Note: the PDK is modified. The flow below ran on IHP SG13G2 with a modified .lib file, in which the cells' delays, pin capacitances and power were randomly rescaled. The results are therefore not those of the original IHP SG13G2. The other PDK files (.lef, .gds, wire RC) are unchanged.

**config.mk**
```make
export PLATFORM = ihp-sg13g2
export DESIGN_NAME = sram_ctrl
export DESIGN_NICKNAME = d
export VERILOG_FILES = /design/src/rtl/sram_ctrl.sv
export SDC_FILE = /design/constraint.sdc
export NUM_CORES = 1
export LEC_CHECK = 0
export BUFFER_PORTS_ARGS = -buffer_cell sg13g2_buf_2
export CORE_ASPECT_RATIO = 0.5
export CORE_MARGIN = 20
export CORE_UTILIZATION = 45
export DETAILED_ROUTE_END_ITERATION = 6
export GPL_TIMING_DRIVEN = 0
export HOLD_SLACK_MARGIN = 0.05
export LIB_FILES = /design/modified/sg13g2_stdcell_typ_1p20V_25C.lib
export PLACE_DENSITY_LB_ADDON = 0.08
export SLEW_MARGIN = 40
export SYNTH_ARGS = -nofsm -noshare
export SYNTH_HDL_FRONTEND = slang
export SYNTH_SLANG_ARGS = --single-unit
```
**constraint.sdc**
```tcl
create_clock -name clk -period 0.8 [get_ports clk]
set_input_delay 0.16 -clock clk [delete_from_list [all_inputs] [get_ports clk]]
set_output_delay 0.16 -clock clk [all_outputs]
set_load 0.02 [all_outputs]
```
**src/rtl/sram_ctrl.sv**
```systemverilog
// Multi-cycle SRAM controller for the MEM stage: freezes the pipeline while an access runs.
// Optional SRAM_CTRL_STATS_EN adds rd_count/wr_count completion counters.
module sram_ctrl #(
  parameter int unsigned WAIT_CYCLES = 5
) (
  input  logic        clk,
  input  logic        rst,
  input  logic        wr_en,
  input  logic        rd_en,
  input  logic [31:0] address,
  input  logic [31:0] writedata,
  output logic [31:0] readdata,
  output logic        ready,
  output logic [17:0] sram_addr,
  output logic [31:0] sram_wdata,
  input  logic [31:0] sram_rdata,
  output logic        sram_ce_n,
  output logic        sram_oe_n,
  output logic        sram_we_n
`ifdef SRAM_CTRL_STATS_EN
  ,
  output logic [15:0] rd_count,
  output logic [15:0] wr_count
`endif
);

  typedef enum logic [1:0] {
    IDLE,
    ACCESS,
    DONE
  } state_t;

  localparam logic [3:0] CNT_INIT = 4'(WAIT_CYCLES - 1);

  state_t      r_state;
  state_t      w_next;
  logic [3:0]  r_cnt;
  logic [17:0] r_addr;
  logic [31:0] r_wdata;
  logic        r_wr;
  logic [31:0] r_rdata;

  logic w_req;
  logic w_last;
  logic w_unused;

  assign w_req    = rd_en | wr_en;
  assign w_last   = (r_state == ACCESS) && (r_cnt == 4'd0);
  assign w_unused = ^{address[31:20], address[1:0]};

  always_ff @(posedge clk) begin
    if (!rst) begin
      r_state <= IDLE;
    end else begin
      r_state <= w_next;
    end
  end

  // Write wins when both requests are raised together.
  always_ff @(posedge clk) begin
    if (!rst) begin
      r_cnt   <= 4'd0;
      r_addr  <= 18'd0;
      r_wdata <= 32'd0;
      r_wr    <= 1'b0;
      r_rdata <= 32'd0;
    end else begin
      if (r_state == IDLE && w_req) begin
        r_addr  <= address[19:2];
        r_wdata <= writedata;
        r_wr    <= wr_en;
        r_cnt   <= CNT_INIT;
      end else if (r_state == ACCESS && r_cnt != 4'd0) begin
        r_cnt <= r_cnt - 4'd1;
      end
      if (w_last && !r_wr) begin
        r_rdata <= sram_rdata;
      end
    end
  end

`ifdef SRAM_CTRL_STATS_EN
  logic [15:0] r_rd_count;
  logic [15:0] r_wr_count;

  always_ff @(posedge clk) begin
    if (!rst) begin
      r_rd_count <= 16'd0;
      r_wr_count <= 16'd0;
    end else if (w_last) begin
      if (r_wr) begin
        r_wr_count <= r_wr_count + 16'd1;
      end else begin
        r_rd_count <= r_rd_count + 16'd1;
      end
    end
  end

  assign rd_count = r_rd_count;
  assign wr_count = r_wr_count;
`endif

  always_comb begin
    w_next    = r_state;
    ready     = 1'b1;
    sram_ce_n = 1'b1;
    sram_oe_n = 1'b1;
    sram_we_n = 1'b1;
    unique case (r_state)
      IDLE: begin
        if (w_req) begin
          ready  = 1'b0;
          w_next = ACCESS;
        end
      end
      ACCESS: begin
        ready     = 1'b0;
        sram_ce_n = 1'b0;
        if (r_wr) begin
          sram_we_n = 1'b0;
        end else begin
          sram_oe_n = 1'b0;
        end
        if (r_cnt == 4'd0) begin
          w_next = DONE;
        end
      end
      DONE: begin
        w_next = IDLE;
      end
      default: begin
        w_next = IDLE;
      end
    endcase
    // Reset overrides the access immediately so the SRAM is never written mid-reset.
    if (!rst) begin
      ready     = 1'b1;
      sram_ce_n = 1'b1;
      sram_oe_n = 1'b1;
      sram_we_n = 1'b1;
    end
  end

  assign readdata   = r_rdata;
  assign sram_addr  = r_addr;
  assign sram_wdata = r_wdata;

endmodule

```
**ihp-sg13g2_excerpts/config.mk**
```make
# Excerpt of ihp-sg13g2/config.mk
# A value set with ?= is a default, which the design's own settings replace.
export DONT_USE_CELLS += \
sg13g2_lgcp_1 \
sg13g2_sighold \
sg13g2_slgcp_1 \
sg13g2_dfrbp_2
export CORE_MARGIN ?= 17.5
export PLACE_DENSITY ?= 0.65
export MIN_ROUTING_LAYER    ?= Metal2
export MAX_ROUTING_LAYER    ?= Metal5
```
**ihp-sg13g2_excerpts/tech.lef**
```lef
# Excerpt of ihp-sg13g2/lef/sg13g2_tech.lef
LAYER Metal1
  TYPE ROUTING ;
  DIRECTION HORIZONTAL ;
  PITCH 0.42 ;
  WIDTH 0.16 ;
END Metal1
LAYER Metal2
  TYPE ROUTING ;
  DIRECTION VERTICAL ;
  PITCH 0.48 ;
  WIDTH 0.20 ;
END Metal2
LAYER Metal3
  TYPE ROUTING ;
  DIRECTION HORIZONTAL ;
  PITCH 0.42 ;
  WIDTH 0.20 ;
END Metal3
LAYER Metal4
  TYPE ROUTING ;
  DIRECTION VERTICAL ;
  PITCH 0.48 ;
  WIDTH 0.20 ;
END Metal4
LAYER Metal5
  TYPE ROUTING ;
  DIRECTION HORIZONTAL ;
  PITCH 0.42 ;
  WIDTH 0.20 ;
END Metal5
# Excerpt of ihp-sg13g2/lef/sg13g2_stdcell.lef
SITE CoreSite
  CLASS CORE ;
  SIZE 0.48 BY 3.78 ;
END CoreSite
```
**ihp-sg13g2_excerpts/setRC.tcl**
```tcl
# Excerpt of ihp-sg13g2/setRC.tcl
# Resistance in kohm and capacitance in pF, per um of wire. Final timing uses extracted values instead.
set_layer_rc -layer Metal2 -resistance 2.53519E-03 -capacitance 1.69121E-04
set_layer_rc -layer Metal3 -resistance 1.54329E-03 -capacitance 1.82832E-04
set_layer_rc -layer Metal4 -resistance 6.31424E-04 -capacitance 1.66454E-04
set_layer_rc -layer Metal5 -resistance 6.84051E-04 -capacitance 8.57431E-05
set_wire_rc -signal -resistance 2.07259E-03 -capacitance 1.73072E-04
set_wire_rc -clock -resistance 2.48603E-03 -capacitance 1.44812E-04
```
**ihp-sg13g2_excerpts/modified/cells.lib**
```liberty
/* Modified .lib (not the original IHP SG13G2 values) */
/* An excerpt, not the whole library; the values are the modified ones that the flow read. It holds,
   for a selection of cell families, the type with the most total area after synthesis of run 1. It
   also covers part of the worst setup path after synthesis of run 1. Some of that path's arcs have
   their delay table, with only the index points near the path's slews and loads. Of an arc's
   conditions, only those that set its delay on the path are kept. Further tables are examples, with
   their first few index points only. Everything else is left out. */
/* /design/modified/sg13g2_stdcell_typ_1p20V_25C.lib (modified) */
library (sg13g2_stdcell_typ_1p20V_25C) {
  delay_model : table_lookup;
  capacitive_load_unit (1,pf);
  leakage_power_unit : "1pW";
  time_unit : "1ns";
  voltage_unit : "1V";
  nom_voltage : 1.2;
  power_lut_template (POWER_7x7ds1) {
    variable_1 : input_transition_time;
    variable_2 : total_output_net_capacitance;
  }
  lu_table_template (TIMING_DELAY_7x7ds1) {
    variable_1 : input_net_transition;
    variable_2 : total_output_net_capacitance;
  }
  power_lut_template (passive_POWER_7x1ds1) {
    variable_1 : input_transition_time;
  }
  cell (sg13g2_a21oi_1) {
    area : 9.072;
    cell_leakage_power : 222.085;
    pin (Y) {
      direction : "output";
      function : "!((A1*A2)+B1)";
      timing () {
        related_pin : "A1";
        timing_sense : negative_unate;
        timing_type : combinational;
        cell_rise (TIMING_DELAY_7x7ds1) {
          index_1 ("0.0186, 0.0966, 0.174");
          index_2 ("0.001, 0.0234");
          values ( \
            "0.0267388, 0.101861", \
            "0.0414092, 0.120362", \
            "0.0494399, 0.135918" \
          );
        }
      }
    }
    pin (A1) {
      direction : "input";
      capacitance : 0.00229058;
    }
    pin (A2) {
      direction : "input";
      capacitance : 0.00231761;
    }
    pin (B1) {
      direction : "input";
      capacitance : 0.0021875;
    }
  }
  cell (sg13g2_and2_1) {
    area : 9.072;
    cell_leakage_power : 162.38;
    pin (X) {
      direction : "output";
      function : "(A*B)";
      timing () {
        related_pin : "A";
        timing_sense : positive_unate;
        timing_type : combinational;
        cell_rise (TIMING_DELAY_7x7ds1) {
          index_1 ("0.0186, 0.0966, 0.174");
          index_2 ("0.001, 0.0234");
          values ( \
            "0.0377896, 0.0769967", \
            "0.0561377, 0.0958996", \
            "0.0681783, 0.108411" \
          );
        }
      }
      internal_power () {
        related_pin : "B";
        rise_power (POWER_7x7ds1) {
          index_1 ("0.0186, 0.0966");
          index_2 ("0.001, 0.0234, 0.039");
          values ( \
            "0.0109659, 0.0115307, 0.011534", \
            "0.0106199, 0.0111255, 0.0112607" \
          );
        }
      }
    }
    pin (A) {
      direction : "input";
      capacitance : 0.00193235;
    }
    pin (B) {
      direction : "input";
      capacitance : 0.00192745;
    }
  }
  cell (sg13g2_buf_1) {
    area : 7.2576;
    cell_leakage_power : 161.063;
    pin (X) {
      direction : "output";
      function : "A";
    }
    pin (A) {
      direction : "input";
      capacitance : 0.00169754;
    }
  }
  cell (sg13g2_buf_8) {
    area : 23.5872;
    pin (X) {
      direction : "output";
      function : "A";
      timing () {
        related_pin : "A";
        timing_sense : positive_unate;
        timing_type : combinational;
        cell_rise (TIMING_DELAY_7x7ds1) {
          index_1 ("0.0186, 0.0966, 0.174, 0.3294");
          index_2 ("0.001, 0.1872, 0.312");
          values ( \
            "0.0324048, 0.0746524, 0.100095", \
            "0.0543335, 0.0972631, 0.12262", \
            "0.0686001, 0.112668, 0.13797", \
            "0.0892295, 0.135886, 0.160984" \
          );
        }
      }
    }
    pin (A) {
      direction : "input";
      capacitance : 0.00642433;
    }
  }
  cell (sg13g2_dfrbpq_1) {
    area : 48.9888;
    cell_leakage_power : 724.933;
    pin (Q) {
      direction : "output";
      function : "IQ";
      timing () {
        related_pin : "CLK";
        timing_sense : non_unate;
        timing_type : rising_edge;
        cell_fall (TIMING_DELAY_7x7ds1) {
          index_1 ("0.0186, 0.0966");
          index_2 ("0.001, 0.0234");
          values ( \
            "0.107999, 0.146383", \
            "0.134326, 0.172797" \
          );
        }
      }
    }
    pin (CLK) {
      direction : "input";
      capacitance : 0.00204956;
      internal_power () {
        rise_power (passive_POWER_7x1ds1) {
          index_1 ("0.0186, 0.0966");
          values ( \
            "0.0144713, 0.0139653" \
          );
        }
      }
    }
    pin (D) {
      direction : "input";
      capacitance : 0.00105052;
    }
    pin (RESET_B) {
      direction : "input";
      capacitance : 0.00376413;
    }
    ff (IQ,IQN) {
      clear : "RESET_B'";
      clocked_on : "CLK";
      next_state : "D";
    }
  }
  cell (sg13g2_inv_1) {
    area : 5.4432;
    cell_leakage_power : 156.878;
    pin (Y) {
      direction : "output";
      function : "!(A)";
      timing () {
        related_pin : "A";
        timing_sense : negative_unate;
        timing_type : combinational;
        cell_rise (TIMING_DELAY_7x7ds1) {
          index_1 ("0.0186, 0.0966, 0.174");
          index_2 ("0.001, 0.0234");
          values ( \
            "0.010488, 0.0432974", \
            "0.020315, 0.0649633", \
            "0.0252242, 0.0821253" \
          );
        }
      }
    }
    pin (A) {
      direction : "input";
      capacitance : 0.00252336;
    }
  }
  cell (sg13g2_mux2_1) {
    area : 18.144;
    cell_leakage_power : 610.921;
    pin (X) {
      direction : "output";
      function : "(!S*A0)+(S*A1)";
      timing () {
        related_pin : "S";
        timing_sense : negative_unate;
        timing_type : combinational;
        when : "(A0 * !A1)";
        cell_fall (TIMING_DELAY_7x7ds1) {
          index_1 ("0.0186, 0.0966, 0.174");
          index_2 ("0.001, 0.0234");
          values ( \
            "0.113658, 0.167841", \
            "0.141033, 0.195158", \
            "0.158478, 0.212505" \
          );
        }
      }
      internal_power () {
        related_pin : "S";
        rise_power (POWER_7x7ds1) {
          index_1 ("0.0186, 0.0966");
          index_2 ("0.001, 0.0234, 0.039");
          values ( \
            "0.0124352, 0.0129566, 0.0129943", \
            "0.01231, 0.012805, 0.012885" \
          );
        }
      }
    }
    pin (A0) {
      direction : "input";
      capacitance : 0.00225225;
    }
    pin (A1) {
      direction : "input";
      capacitance : 0.00233653;
    }
    pin (S) {
      direction : "input";
      capacitance : 0.00409075;
    }
  }
  cell (sg13g2_nand3_1) {
    area : 9.072;
    cell_leakage_power : 119.443;
    pin (Y) {
      direction : "output";
      function : "!(A*B*C)";
      timing () {
        related_pin : "A";
        timing_sense : negative_unate;
        timing_type : combinational;
        cell_rise (TIMING_DELAY_7x7ds1) {
          index_1 ("0.0186, 0.0966, 0.174");
          index_2 ("0.001, 0.0234, 0.039");
          values ( \
            "0.0135779, 0.0473752, 0.0702918", \
            "0.0261259, 0.070155, 0.0938084", \
            "0.0323525, 0.0882572, 0.114636" \
          );
        }
      }
    }
    pin (A) {
      direction : "input";
      capacitance : 0.00224622;
    }
    pin (B) {
      direction : "input";
      capacitance : 0.0023474;
    }
    pin (C) {
      direction : "input";
      capacitance : 0.00232375;
    }
  }
  cell (sg13g2_nor2_1) {
    area : 7.2576;
    cell_leakage_power : 183.261;
    pin (Y) {
      direction : "output";
      function : "!(A+B)";
    }
    pin (A) {
      direction : "input";
      capacitance : 0.00310149;
    }
    pin (B) {
      direction : "input";
      capacitance : 0.00297744;
    }
  }
  cell (sg13g2_nor3_2) {
    area : 16.3296;
    pin (Y) {
      direction : "output";
      function : "!(A+B+C)";
      timing () {
        related_pin : "C";
        timing_sense : negative_unate;
        timing_type : combinational;
        cell_rise (TIMING_DELAY_7x7ds1) {
          index_1 ("0.0186, 0.0966");
          index_2 ("0.001, 0.0468");
          values ( \
            "0.0254638, 0.139439", \
            "0.0382401, 0.155561" \
          );
        }
      }
    }
    pin (A) {
      direction : "input";
      capacitance : 0.00587488;
    }
    pin (B) {
      direction : "input";
      capacitance : 0.00586684;
    }
    pin (C) {
      direction : "input";
      capacitance : 0.00568329;
    }
  }
  cell (sg13g2_o21ai_1) {
    area : 9.072;
    cell_leakage_power : 176.03;
    pin (Y) {
      direction : "output";
      function : "!((A1+A2)*B1)";
      timing () {
        related_pin : "A1";
        timing_sense : negative_unate;
        timing_type : combinational;
        cell_rise (TIMING_DELAY_7x7ds1) {
          index_1 ("0.0186, 0.0966, 0.174");
          index_2 ("0.001, 0.0234");
          values ( \
            "0.0367628, 0.122995", \
            "0.0524416, 0.140818", \
            "0.0626362, 0.156071" \
          );
        }
      }
    }
    pin (A1) {
      direction : "input";
      capacitance : 0.00306811;
    }
    pin (A2) {
      direction : "input";
      capacitance : 0.00303995;
    }
    pin (B1) {
      direction : "input";
      capacitance : 0.00292076;
    }
  }
  cell (sg13g2_or2_1) {
    area : 9.072;
    cell_leakage_power : 142.47;
    pin (X) {
      direction : "output";
      function : "(A+B)";
    }
    pin (A) {
      direction : "input";
      capacitance : 0.00229594;
    }
    pin (B) {
      direction : "input";
      capacitance : 0.00213632;
    }
  }
  cell (sg13g2_or4_2) {
    area : 16.3296;
    pin (X) {
      direction : "output";
      function : "(A+B+C+D)";
      timing () {
        related_pin : "A";
        timing_sense : positive_unate;
        timing_type : combinational;
        cell_fall (TIMING_DELAY_7x7ds1) {
          index_1 ("0.0186, 0.0966");
          index_2 ("0.001, 0.0468");
          values ( \
            "0.120486, 0.175258", \
            "0.134099, 0.188771" \
          );
        }
      }
    }
    pin (A) {
      direction : "input";
      capacitance : 0.00238817;
    }
    pin (B) {
      direction : "input";
      capacitance : 0.00232047;
    }
    pin (C) {
      direction : "input";
      capacitance : 0.00229106;
    }
    pin (D) {
      direction : "input";
      capacitance : 0.0022116;
    }
  }
  cell (sg13g2_tiehi) {
    area : 7.2576;
    cell_leakage_power : 75.4859;
    pin (L_HI) {
      direction : "output";
      function : "1";
    }
  }
  cell (sg13g2_xnor2_1) {
    area : 14.5152;
    cell_leakage_power : 496.656;
    pin (Y) {
      direction : "output";
      function : "!(A^B)";
      timing () {
        related_pin : "A";
        timing_sense : non_unate;
        timing_type : combinational;
        cell_rise (TIMING_DELAY_7x7ds1) {
          index_1 ("0.0186, 0.0966");
          index_2 ("0.001, 0.0234, 0.039");
          values ( \
            "0.0462367, 0.158453, 0.234895", \
            "0.0696471, 0.185796, 0.262547" \
          );
        }
      }
    }
    pin (A) {
      direction : "input";
      capacitance : 0.00460987;
    }
    pin (B) {
      direction : "input";
      capacitance : 0.00417241;
    }
  }
}
```
(results with the modified .lib)
# == Cells and area after synthesis of run 1, for the excerpt's cell types ==
# synth_cells_by_type
cell_type,n,area_um2
dfrbpq_1,89,4360.0
and2_1,64,580.6
mux2_1,30,544.3
o21ai_1,54,489.9
a21oi_1,53,480.8
nand3_1,52,471.7
buf_1,35,254.0
buf_8,3,70.8
nor2_1,6,43.5
inv_1,6,32.7
or2_1,3,27.2
nor3_2,1,16.3
or4_2,1,16.3
xnor2_1,1,14.5
tiehi,1,7.3
other types (9),13,146.9
total,412,7556.9

# == Worst setup path after synthesis of run 1, arc by arc ==
# OpenSTA, ideal clock, no wires.
# synth_path_start
path_kind,reg-to-reg
launch_clk_at_ns,0.0000
# synth_path_arcs
cell_type,pins,edge_in_out,input_slew_ns,fanout,load_pF,arc_delay_ns,out_arrival_ns
dfrbpq_1,CLK->Q,rise->fall,0.0000,4,0.0125,0.1214,0.1214
or4_2,A->X,fall->fall,0.0333,5,0.0151,0.1399,0.2613
nor3_2,C->Y,fall->rise,0.0377,5,0.0278,0.0959,0.3572
buf_8,A->X,rise->rise,0.1143,10,0.0413,0.0669,0.4241
mux2_1,S->X,rise->fall,0.0219,1,0.0011,0.1150,0.5391
# synth_path_end
arrival_ns,0.5391
required_time_ns,0.7165
slack_ns,0.1774

(results with the modified .lib)
==> run_results.csv, run 1 <==
group,metric,value,unit
clock_network,cts.path.max_buffers,2,
timing,fmax,1347,MHz
floorplanning,pin_count,186,
floorplanning,die_h,131.6,µm
power_and_ir_drop,cellPowerDensity,1391,nW/µm²
yosys,ys_top_cells_by_area,"dfrbpq_1 (58%), and2_1 (7.7%), mux2_1 (7.2%), o21ai_1 (6.5%), a21oi_1 (6.4%)",
final_layout,area_delta_synth_final,43.26,%
grt,grt_pass1_wl,27.60,mm
drt,wirelength,18.32,mm
yosys,synth_comb_area_leader,"simple AND/OR/NAND/NOR gates",
job,maxCapViolations,0,
clock_network,cts-buffers-inserted,17,
yosys,ys_warn_count,1,
worst_hold_path,min_delay_path_depth,3,
final_layout,final_cell_mix,"buf_2 (181), dfrbpq_1 (89), tiehi (89), buf_1 (68), and2_1 (64)",
yosys,synth_top_area_frac,0.5770,
grt,grt_pass1_vias,4074,
floorplanning,core_area,15900,µm²
place,gp_congestion,0.5748,
yosys,synth_compound_area_frac,0.1332,
drt,drtAntennaViolNets,0,
timing,skew,0.006817,ns
worst_setup_path,endpoint_kind,"output port",
timing,rsz0062_at_grt,"no",
place,placed_cells,706,
timing,finalSetupViolCount,0,
run_status,violations,"max-fanout violations",
final_layout,fin_nets,826,
timing,slew_headroom,0.9244,
yosys,syn_avg_cell_area,18.34,µm²
worst_hold_path,min_path_type,"input port to flop",
timing,setup_tns,0,ns
worst_setup_path,worstPathRequired,0.64,ns
worst_setup_path,rr_worst_depth,6,
timing,hold_viol,0,
yosys,yosys.area.top_type,"dfrbpq_1",
place,io_buffer_count,170,
grt,grt_usage,0.08207,
final_layout,utilization,0.6809,
clock_network,tritoncts,"built",
yosys,synth_flop_cell,"dfrbpq_1",
final_layout,final_cells,731,
floorplanning,rows,23,
final_layout,fill_cells,784,
yosys,synth.area.mux_share,0.07731,
drt,viasPerCell,5.129,
clock_network,clk_latency,0.14,ns
final_layout,antenna_cells,0,
drt,drcViolationCount,0,
worst_setup_path,worstSetupPathType,"input port to output port",
clock_network,clkSlewWorstSetupHoldPaths,0.01,ns
place,dp_hpwl,14.59,mm
clock_network,clkSinkCount,89,
yosys,ys_seq_area_frac,0.5770,
grt,grt_max_degree,17,
floorplanning,die_area,29390,µm²
timing,drv_fanout,1,
yosys,synth_xor_area_frac,0.001921,
clock_network,htreeDepth,4,
yosys,syn_inst,412,
drt,drt_pass1_iterations,4,
worst_setup_path,arrival,0.58,ns
floorplanning,die_w,223.3,µm
final_layout,drive_gt1_frac,0.2804,
yosys,synthSimpleGateAreaFrac,0.1623,
power_and_ir_drop,peakVddDrop,0.01893,V
timing,period_needed,0.7422,ns
drt,num_vias,3749,
floorplanning,taps,0,
worst_setup_path,worst-r2r-setup-slack,0.07,ns
floorplanning,initial_core_util,0.4753,
yosys,synthDistinctLibCells,24,
drt,drt_iter0_drc,147,
final_layout,multi_input_area,2832,µm²
yosys,synth_seq_cells,89,
run_status,status,"finished, violations left",
timing,report.final.slew_viol_count,0,
timing,worst-slew-pin-transition,0.1896,ns
power_and_ir_drop,leakagePower,539.4,nW
timing,post-route-period-util,0.9277,
grt,grt-ovfl-total,0,
final_layout,final_common_cell,"buf_2",
yosys,synthesis.area,7557,µm²
clock_network,clock-root-buffer,"buf_8",
grt,antenna_found_initial,0,
worst_setup_path,crit_fanout,8,
final_layout,regArea,4360,µm²
worst_setup_path,critPathLaunchType,"input port",
drt,post_drt_wl_per_cell,25.06,µm
-- power breakdown --
part | switching (mW) | total [mW] | internal, mW
clock network | 1.13 | 4.67 | 3.55
logic | 0.858 | 1.71 | 0.856
registers | 0.108 | 8.67 | 8.56
-- through the flow --
step	hold WS (ns)	worst slack (ns)	cell area [µm²]	total power, mW
2_1_floorplan	0.1646	0.1774	8196	9.675
3_3_place_gp	0.1760	0.09338	9738	10.30
3_5_place_dp	0.1751	-0.03415	9999	10.41
4_1_cts	0.1033	0.006467	10820	15.13
5_1_grt	0.09264	0.009757	10830	15.44
6_report	0.1143	0.05782	10830	15.06
-- worst paths after layout --
path	to	from
max	ready	wr_en
min	sram_wdata[9]	writedata[9]
max reg2reg	readdata[1]	r_cnt[0]
min reg2reg	r_cnt[3]	r_cnt[3]
-- per-layer routing --
metal	wire (µm)	global-route usage	vias up	share of wire
Metal5	0	0	-	0
Metal4	72	0	0	0.0039
Metal3	7999	0.1337	22	0.44
Metal2	10250	0.2029	1681	0.56
Metal1	-	-	2046	-
-- cell type report --
| type | instances | area share |
|---|---|---|
| repair buffers | 207 | 0.1679 |
| plain buffers | 38 | 0.03000 |
| tie cells | 89 | 0.05966 |
| clock buffers | 24 | 0.07508 |
| multi-input cells | 278 | 0.2616 |
| inverters | 6 | 0.003017 |
| flip-flops and latches | 89 | 0.4027 |
-- cell families after synthesis --
| group | count (synthesis) |
|---|---|
| AO/OA/AOI/OAI | 110 |
| XOR/XNOR | 1 |
| buffers and inverters | 44 |
| flip-flops | 89 |
| multiplexers | 32 |
| other | 1 |
| AND/OR/NAND/NOR | 135 |
-- state kept, by name (all words and copies together), names as in the netlist --
signal and count:
r_wr 1, sram_addr 18, r_state 2, readdata 32
sram_wdata 32, r_cnt 4
-- cells in the mapped netlist (all sizes together) (2+ instances only) --
cell and number:
or2 3, o21ai 54, inv 6, mux2 32
a22oi 2, nand2 3, dfrbpq 89, nor2 6
and2 64, nand3 52, nor3 2, a21oi 53
buf 38
-- worst max-delay path: stages --
cell     delay [ns]
buf_2          0.04
or2_1          0.05
buf_1          0.08
buf_1          0.06
buf_1          0.08
o21ai_1        0.05
buf_2          0.06
-- what timing repair did --
item	in CTS	in global routing
endpoints found under the hold margin	0	0
pin swaps	1	0
setup endpoints to repair	24	16
hold buffers	0	0
setup buffers	1	0
resized for setup	1	2
Note: power is estimated with default switching activity, not from simulation.
==> run 2, diff against run 1 <==
Settings changed: REMOVE_ABC_BUFFERS set to 1.
(results with the modified .lib)
==> run_results.csv, run 2 (synthesized netlist as in run 1, its figures left out) <==
group,metric,value,unit
place,io_buffer_count,171,
clock_network,cts.path.max_buffers,2,
power_and_ir_drop,cellPowerDensity,1406,nW/µm²
worst_setup_path,rr_worst_depth,6,
worst_hold_path,min_path_type,"input port to flop",
final_layout,final_common_cell,"buf_2",
floorplanning,die_area,29390,µm²
clock_network,tritoncts,"built",
place,place_area,9850,µm²
power_and_ir_drop,leakagePower,544.4,nW
timing,setup_ws,0.04948,ns
worst_setup_path,worst-r2r-setup-slack,0.05,ns
timing,finalSetupViolCount,0,
power_and_ir_drop,p_sw,2.107,mW
clock_network,cts-buffers-inserted,17,
timing,report.final.slew_viol_count,0,
final_layout,antenna_cells,0,
worst_setup_path,critPathLaunchType,"flop",
power_and_ir_drop,seq_power_share,0.577,
grt,grt_usage,0.08374,
grt,grt-ovfl-total,0,
floorplanning,pin_count,186,
floorplanning,rows,23,
grt,antenna_found_initial,0,
final_layout,fin_nets,810,
timing,worst-slew-pin-transition,0.1147,ns
power_and_ir_drop,power.share.combinational,0.111,
worst_setup_path,r2r-end,"readdata[28]",
power_and_ir_drop,power,15.03,mW
timing,slew_headroom,0.9543,
floorplanning,die_w,223.3,µm
run_status,violations,"max-fanout violations",
final_layout,final_cell_mix,"buf_2 (183), dfrbpq_1 (89), tiehi (89), and2_1 (64), o21ai_1 (54)",
clock_network,ctsHoldBuffers,0,
clock_network,clkSinkCount,89,
drt,drt_pass1_iterations,4,
place,gp_congestion,0.5625,
timing,timing.hold.ws,0.1153,ns
drt,wirelength,18.71,mm
worst_setup_path,endpoint_kind,"flop",
floorplanning,core_area,15900,µm²
place,dp_worst_setup_slack,-0.07711,ns
worst_setup_path,worstPathRequired,0.86,ns
timing,skew,0.002829,ns
final_layout,area_delta_synth_final,41.42,%
grt,grt_pass1_wl,27.92,mm
floorplanning,taps,0,
floorplanning,initial_core_util,0.4753,
power_and_ir_drop,p_clk_frac,0.312,
final_layout,finalInstanceArea,10690,µm²
timing,hold_viol,0,
final_layout,drive_gt1_frac,0.2895,
drt,viasPerCell,5.166,
worst_setup_path,worstSetupPathType,"flop to flop",
drt,post_drt_wl_per_cell,26.17,µm
drt,wl_metal4,153,µm
worst_setup_path,startpoint,"r_cnt[0]",
final_layout,utilization,0.6721,
place,dp_hpwl,14.86,mm
drt,num_vias,3694,
run_status,status,"finished, violations left",
drt,drt-metal2-wl,10.80,mm
power_and_ir_drop,switching_share,0.1402,
worst_setup_path,crit_fanout,8,
power_and_ir_drop,p_int,12.92,mW
grt,grt_max_degree,17,
grt,grt_pass1_vias,3946,
timing,post-route-period-util,0.9381,
timing,period_needed,0.7505,ns
job,maxCapViolations,0,
worst_setup_path,arrival,0.81,ns
worst_setup_path,r2r_start,"r_cnt[0]",
clock_network,clkSlewWorstSetupHoldPaths,0.01,ns
worst_hold_path,min_delay_path_depth,3,
floorplanning,die_h,131.6,µm
drt,route.metal3.wl,7.759,mm
timing,fmax,1332,MHz
clock_network,cts_post_setup_buffers_inserted,0,
timing,rsz0062_at_grt,"no",
clock_network,clock-root-buffer,"buf_8",
clock_network,htreeDepth,4,
drt,drtAntennaViolNets,0,
power_and_ir_drop,peakVddDrop,0.01661,V
drt,drcViolationCount,0,
drt,drt_iter0_drc,176,
timing,drv_fanout,1,
clock_network,clk_latency,0.14,ns
drt,topRoutingLayerUsed,"Metal4",
worst_setup_path,cp-endpoint,"readdata[28]",
==> run 2: cell count changes in the layout (fill, tap and decap cells not counted) <==
| cell | before | now |
|---|---|---|
| buf_1 | 68 | 50 |
| buf_2 | 181 | 183 |
| buf_4 | 0 | 3 |
| buf_8 | 4 | 1 |
==> run 2: per-layer routing <==
| layer | vias up | track usage |
|---|---|---|
| Metal4 | 0 | 0.001062 |
| Metal3 | 39 | 0.1270 |
| Metal1 | 2007 | - |
| Metal5 | - | 0 |
| Metal2 | 1648 | 0.2186 |
==> run 2: worst min path at each step <==
stage                       start              to
floorplan                r_cnt[3]        r_cnt[3]
detailed placement       r_cnt[3]        r_cnt[3]
global route        writedata[31]  sram_wdata[31]
finish                address[15]   sram_addr[13]
global placement         r_cnt[3]        r_cnt[3]
CTS                   address[15]   sram_addr[13]
==> run 2: power groups by stage <==
stage / registers, mW / logic (mW) / clock network, mW
2_1_floorplan: 8.89 / 0.675 / 0
4_1_cts: 8.67 / 1.67 / 4.76
5_1_grt: 8.70 / 1.82 / 4.89
6_report: 8.67 / 1.67 / 4.69
3_3_place_gp: 8.69 / 1.53 / 0
3_5_place_dp: 8.70 / 1.65 / 0
==> run 2: per-stage QoR <==
step | cells | setup TNS (ns)
5_1_grt | 715 | 0
3_3_place_gp | 633 | -39.60
3_5_place_dp | 692 | -1.211
6_report | 715 | 0
2_1_floorplan | 462 | -8.129
4_1_cts | 716 | 0
==> run 2: critical path: stages (launching register included) <==
cell and delay (ns):
dfrbpq_1 0.15, or4_2 0.14, nor3_2 0.04, buf_2 0.06, buf_2 0.08, buf_4 0.08, mux2_1 0.12
==> run 2: final cells by class <==
| cell class | count | area [µm²] |
|---|---|---|
| Fill cell | 802 | 5213 |
| Sequential cell | 89 | 4360 |
| Multi-Input combinational cell | 278 | 2832 |
| Timing Repair Buffer | 229 | 2003 |
| Clock buffer | 24 | 812.9 |
| Tie cell | 89 | 645.9 |
| Inverter | 6 | 32.66 |
==> run 2: what timing repair did <==
| item | in CTS | in global routing |
|---|---|---|
| pin swaps | 0 | 0 |
| endpoints found under the setup margin | 17 | 18 |
| gates resized for setup | 6 | 5 |
==> run 3, diff against run 2 <==
Settings changed: CORE_UTILIZATION 45 to 50.
Clock period 0.8 ns to 0.9 ns, I/O delays scaled along.
(results with the modified .lib)
==> run_results.csv, run 3 (synthesized netlist as in run 1, its figures left out) <==
group,metric,value,unit
clock_network,cts-buffers-inserted,17,
timing,period_needed,0.8305,ns
worst_setup_path,slowest_delay,0.15,ns
drt,wirelength,18.43,mm
drt,drcViolationCount,0,
drt,drt_iter0_drc,175,
worst_setup_path,slowest_stage,"or4_2",
clock_network,htreeDepth,4,
power_and_ir_drop,leakagePower,426.4,nW
final_layout,final_common_cell,"buf_2",
timing,hold_viol,0,
power_and_ir_drop,cellPowerDensity,1246,nW/µm²
place,gp_congestion,0.5571,
drt,num_vias,3769,
final_layout,utilization,0.7430,
clock_network,cts.path.max_buffers,2,
drt,post_drt_wl_per_cell,25.57,µm
final_layout,antenna_cells,0,
drt,wl_metal4,349,µm
worst_setup_path,arrival,0.89,ns
timing,timing.hold.ws,0.1331,ns
timing,finalSetupViolCount,0,
floorplanning,core_area,14410,µm²
final_layout,drive_gt1_frac,0.2816,
floorplanning,pin_count,186,
place,dp_hpwl,14.84,mm
grt,antenna_found_initial,0,
timing,setup_ws,0.06950,ns
floorplanning,rows,22,
place,dp_worst_setup_slack,0.01003,ns
floorplanning,die_w,213.9,µm
floorplanning,initial_core_util,0.5244,
drt,viasPerCell,5.227,
timing,worst-slew-pin-transition,0.1399,ns
grt,grt_max_degree,17,
grt,grt_pass1_vias,4023,
run_status,status,"finished, violations left",
final_layout,fin_nets,816,
floorplanning,taps,0,
drt,drt-metal2-wl,10.28,mm
clock_network,clkSinkCount,89,
worst_setup_path,cp_cell_sequence,"or4_2, nor3_2, buf_1, buf_1, buf_2, mux2_1",
grt,grt_usage,0.09298,
power_and_ir_drop,peakVddDrop,0.01575,V
drt,drtAntennaViolNets,0,
clock_network,clk_latency,0.14,ns
grt,grt-ovfl-total,0,
timing,drv_fanout,1,
clock_network,clock-root-buffer,"buf_8",
grt,grt_pass1_wl,27.97,mm
timing,fmax,1204,MHz
floorplanning,die_h,126.9,µm
floorplanning,die_area,27150,µm²
drt,drt_pass1_iterations,4,
worst_setup_path,cp_num_buf_inv,3,
worst_setup_path,critPathLaunchType,"flop",
place,io_buffer_count,171,
timing,slew_headroom,0.9442,
worst_setup_path,crit_family,"buffers and inverters",
final_layout,area_delta_synth_final,41.68,%
timing,post-route-period-util,0.9228,
worst_setup_path,endpoint_kind,"flop",
timing,report.final.slew_viol_count,0,
final_layout,final_cell_mix,"buf_2 (182), dfrbpq_1 (89), tiehi (89), and2_1 (64), buf_1 (60)",
worst_setup_path,cpMostUsedCell,"buf_1",
timing,skew,0.005066,ns
clock_network,tritoncts,"built",
worst_setup_path,crit_fanout,8,
clock_network,ctsHoldBuffers,0,
timing,rsz0062_at_grt,"no",
drt,route.metal3.wl,7.802,mm
job,maxCapViolations,0,
worst_setup_path,worstPathRequired,0.96,ns
worst_hold_path,min_path_type,"input port to flop",
worst_setup_path,worstSetupPathType,"flop to flop",
clock_network,clkSlewWorstSetupHoldPaths,0.01,ns
run_status,violations,"max-fanout violations",
run 3: stage by stage:
stage	cells	total power, mW	cell area [µm²]	setup TNS (ns)
after floorplan	462	8.499	7871	-0.8564
final	721	13.34	10710	0
after detailed placement	697	9.210	9887	0
after global placement	633	9.071	9422	-31.51
after CTS	721	13.39	10700	0
after global routing	721	13.69	10710	0
run 3: what timing repair did:
item	CTS	global route
endpoints found under the setup margin	0	17
gates resized for setup	0	4
setup buffers	0	0
run 3: path summary, 6_finish.rpt:
path                    start            end  slack [ns]  depth (start not counted)
setup / recovery     r_cnt[2]   readdata[22]        0.07                          6
hold / removal    address[12]  sram_addr[10]        0.13                          3
setup reg to reg     r_cnt[2]   readdata[22]        0.07                          6
hold reg to reg      r_cnt[3]       r_cnt[3]        0.18                          2
run 3: power breakdown:
| group | switching (mW) | total, mW | internal, mW |
|---|---|---|---|
| sequential | 0.0998 | 7.71 | 7.61 |
| clock | 1.00 | 4.15 | 3.15 |
| combinational | 0.765 | 1.48 | 0.718 |
| total | 1.87 | 13.3 | 11.5 |
run 3: tightest hold or removal path, stage by stage:
cell	delay, ns
buf_2	0.03
nand3_1	0.01
a21oi_1	0.02
run 3: metal layers:
layer | track usage | up-vias | share of wire
Metal1 | - | 2026 | -
Metal5 | 0 | - | 0
Metal2 | 0.2400 | 1675 | 0.56
Metal3 | 0.1426 | 68 | 0.42
Metal4 | 0.001514 | 0 | 0.019
run 3: layout make-up:
class,instances,area (µm²)
clock buffers,24,812.9
flip-flops and latches,89,4360
multi-input cells,278,2832
repair buffers,235,2023
fillers,663,3703
inverters,6,32.66
tie cells,89,645.9
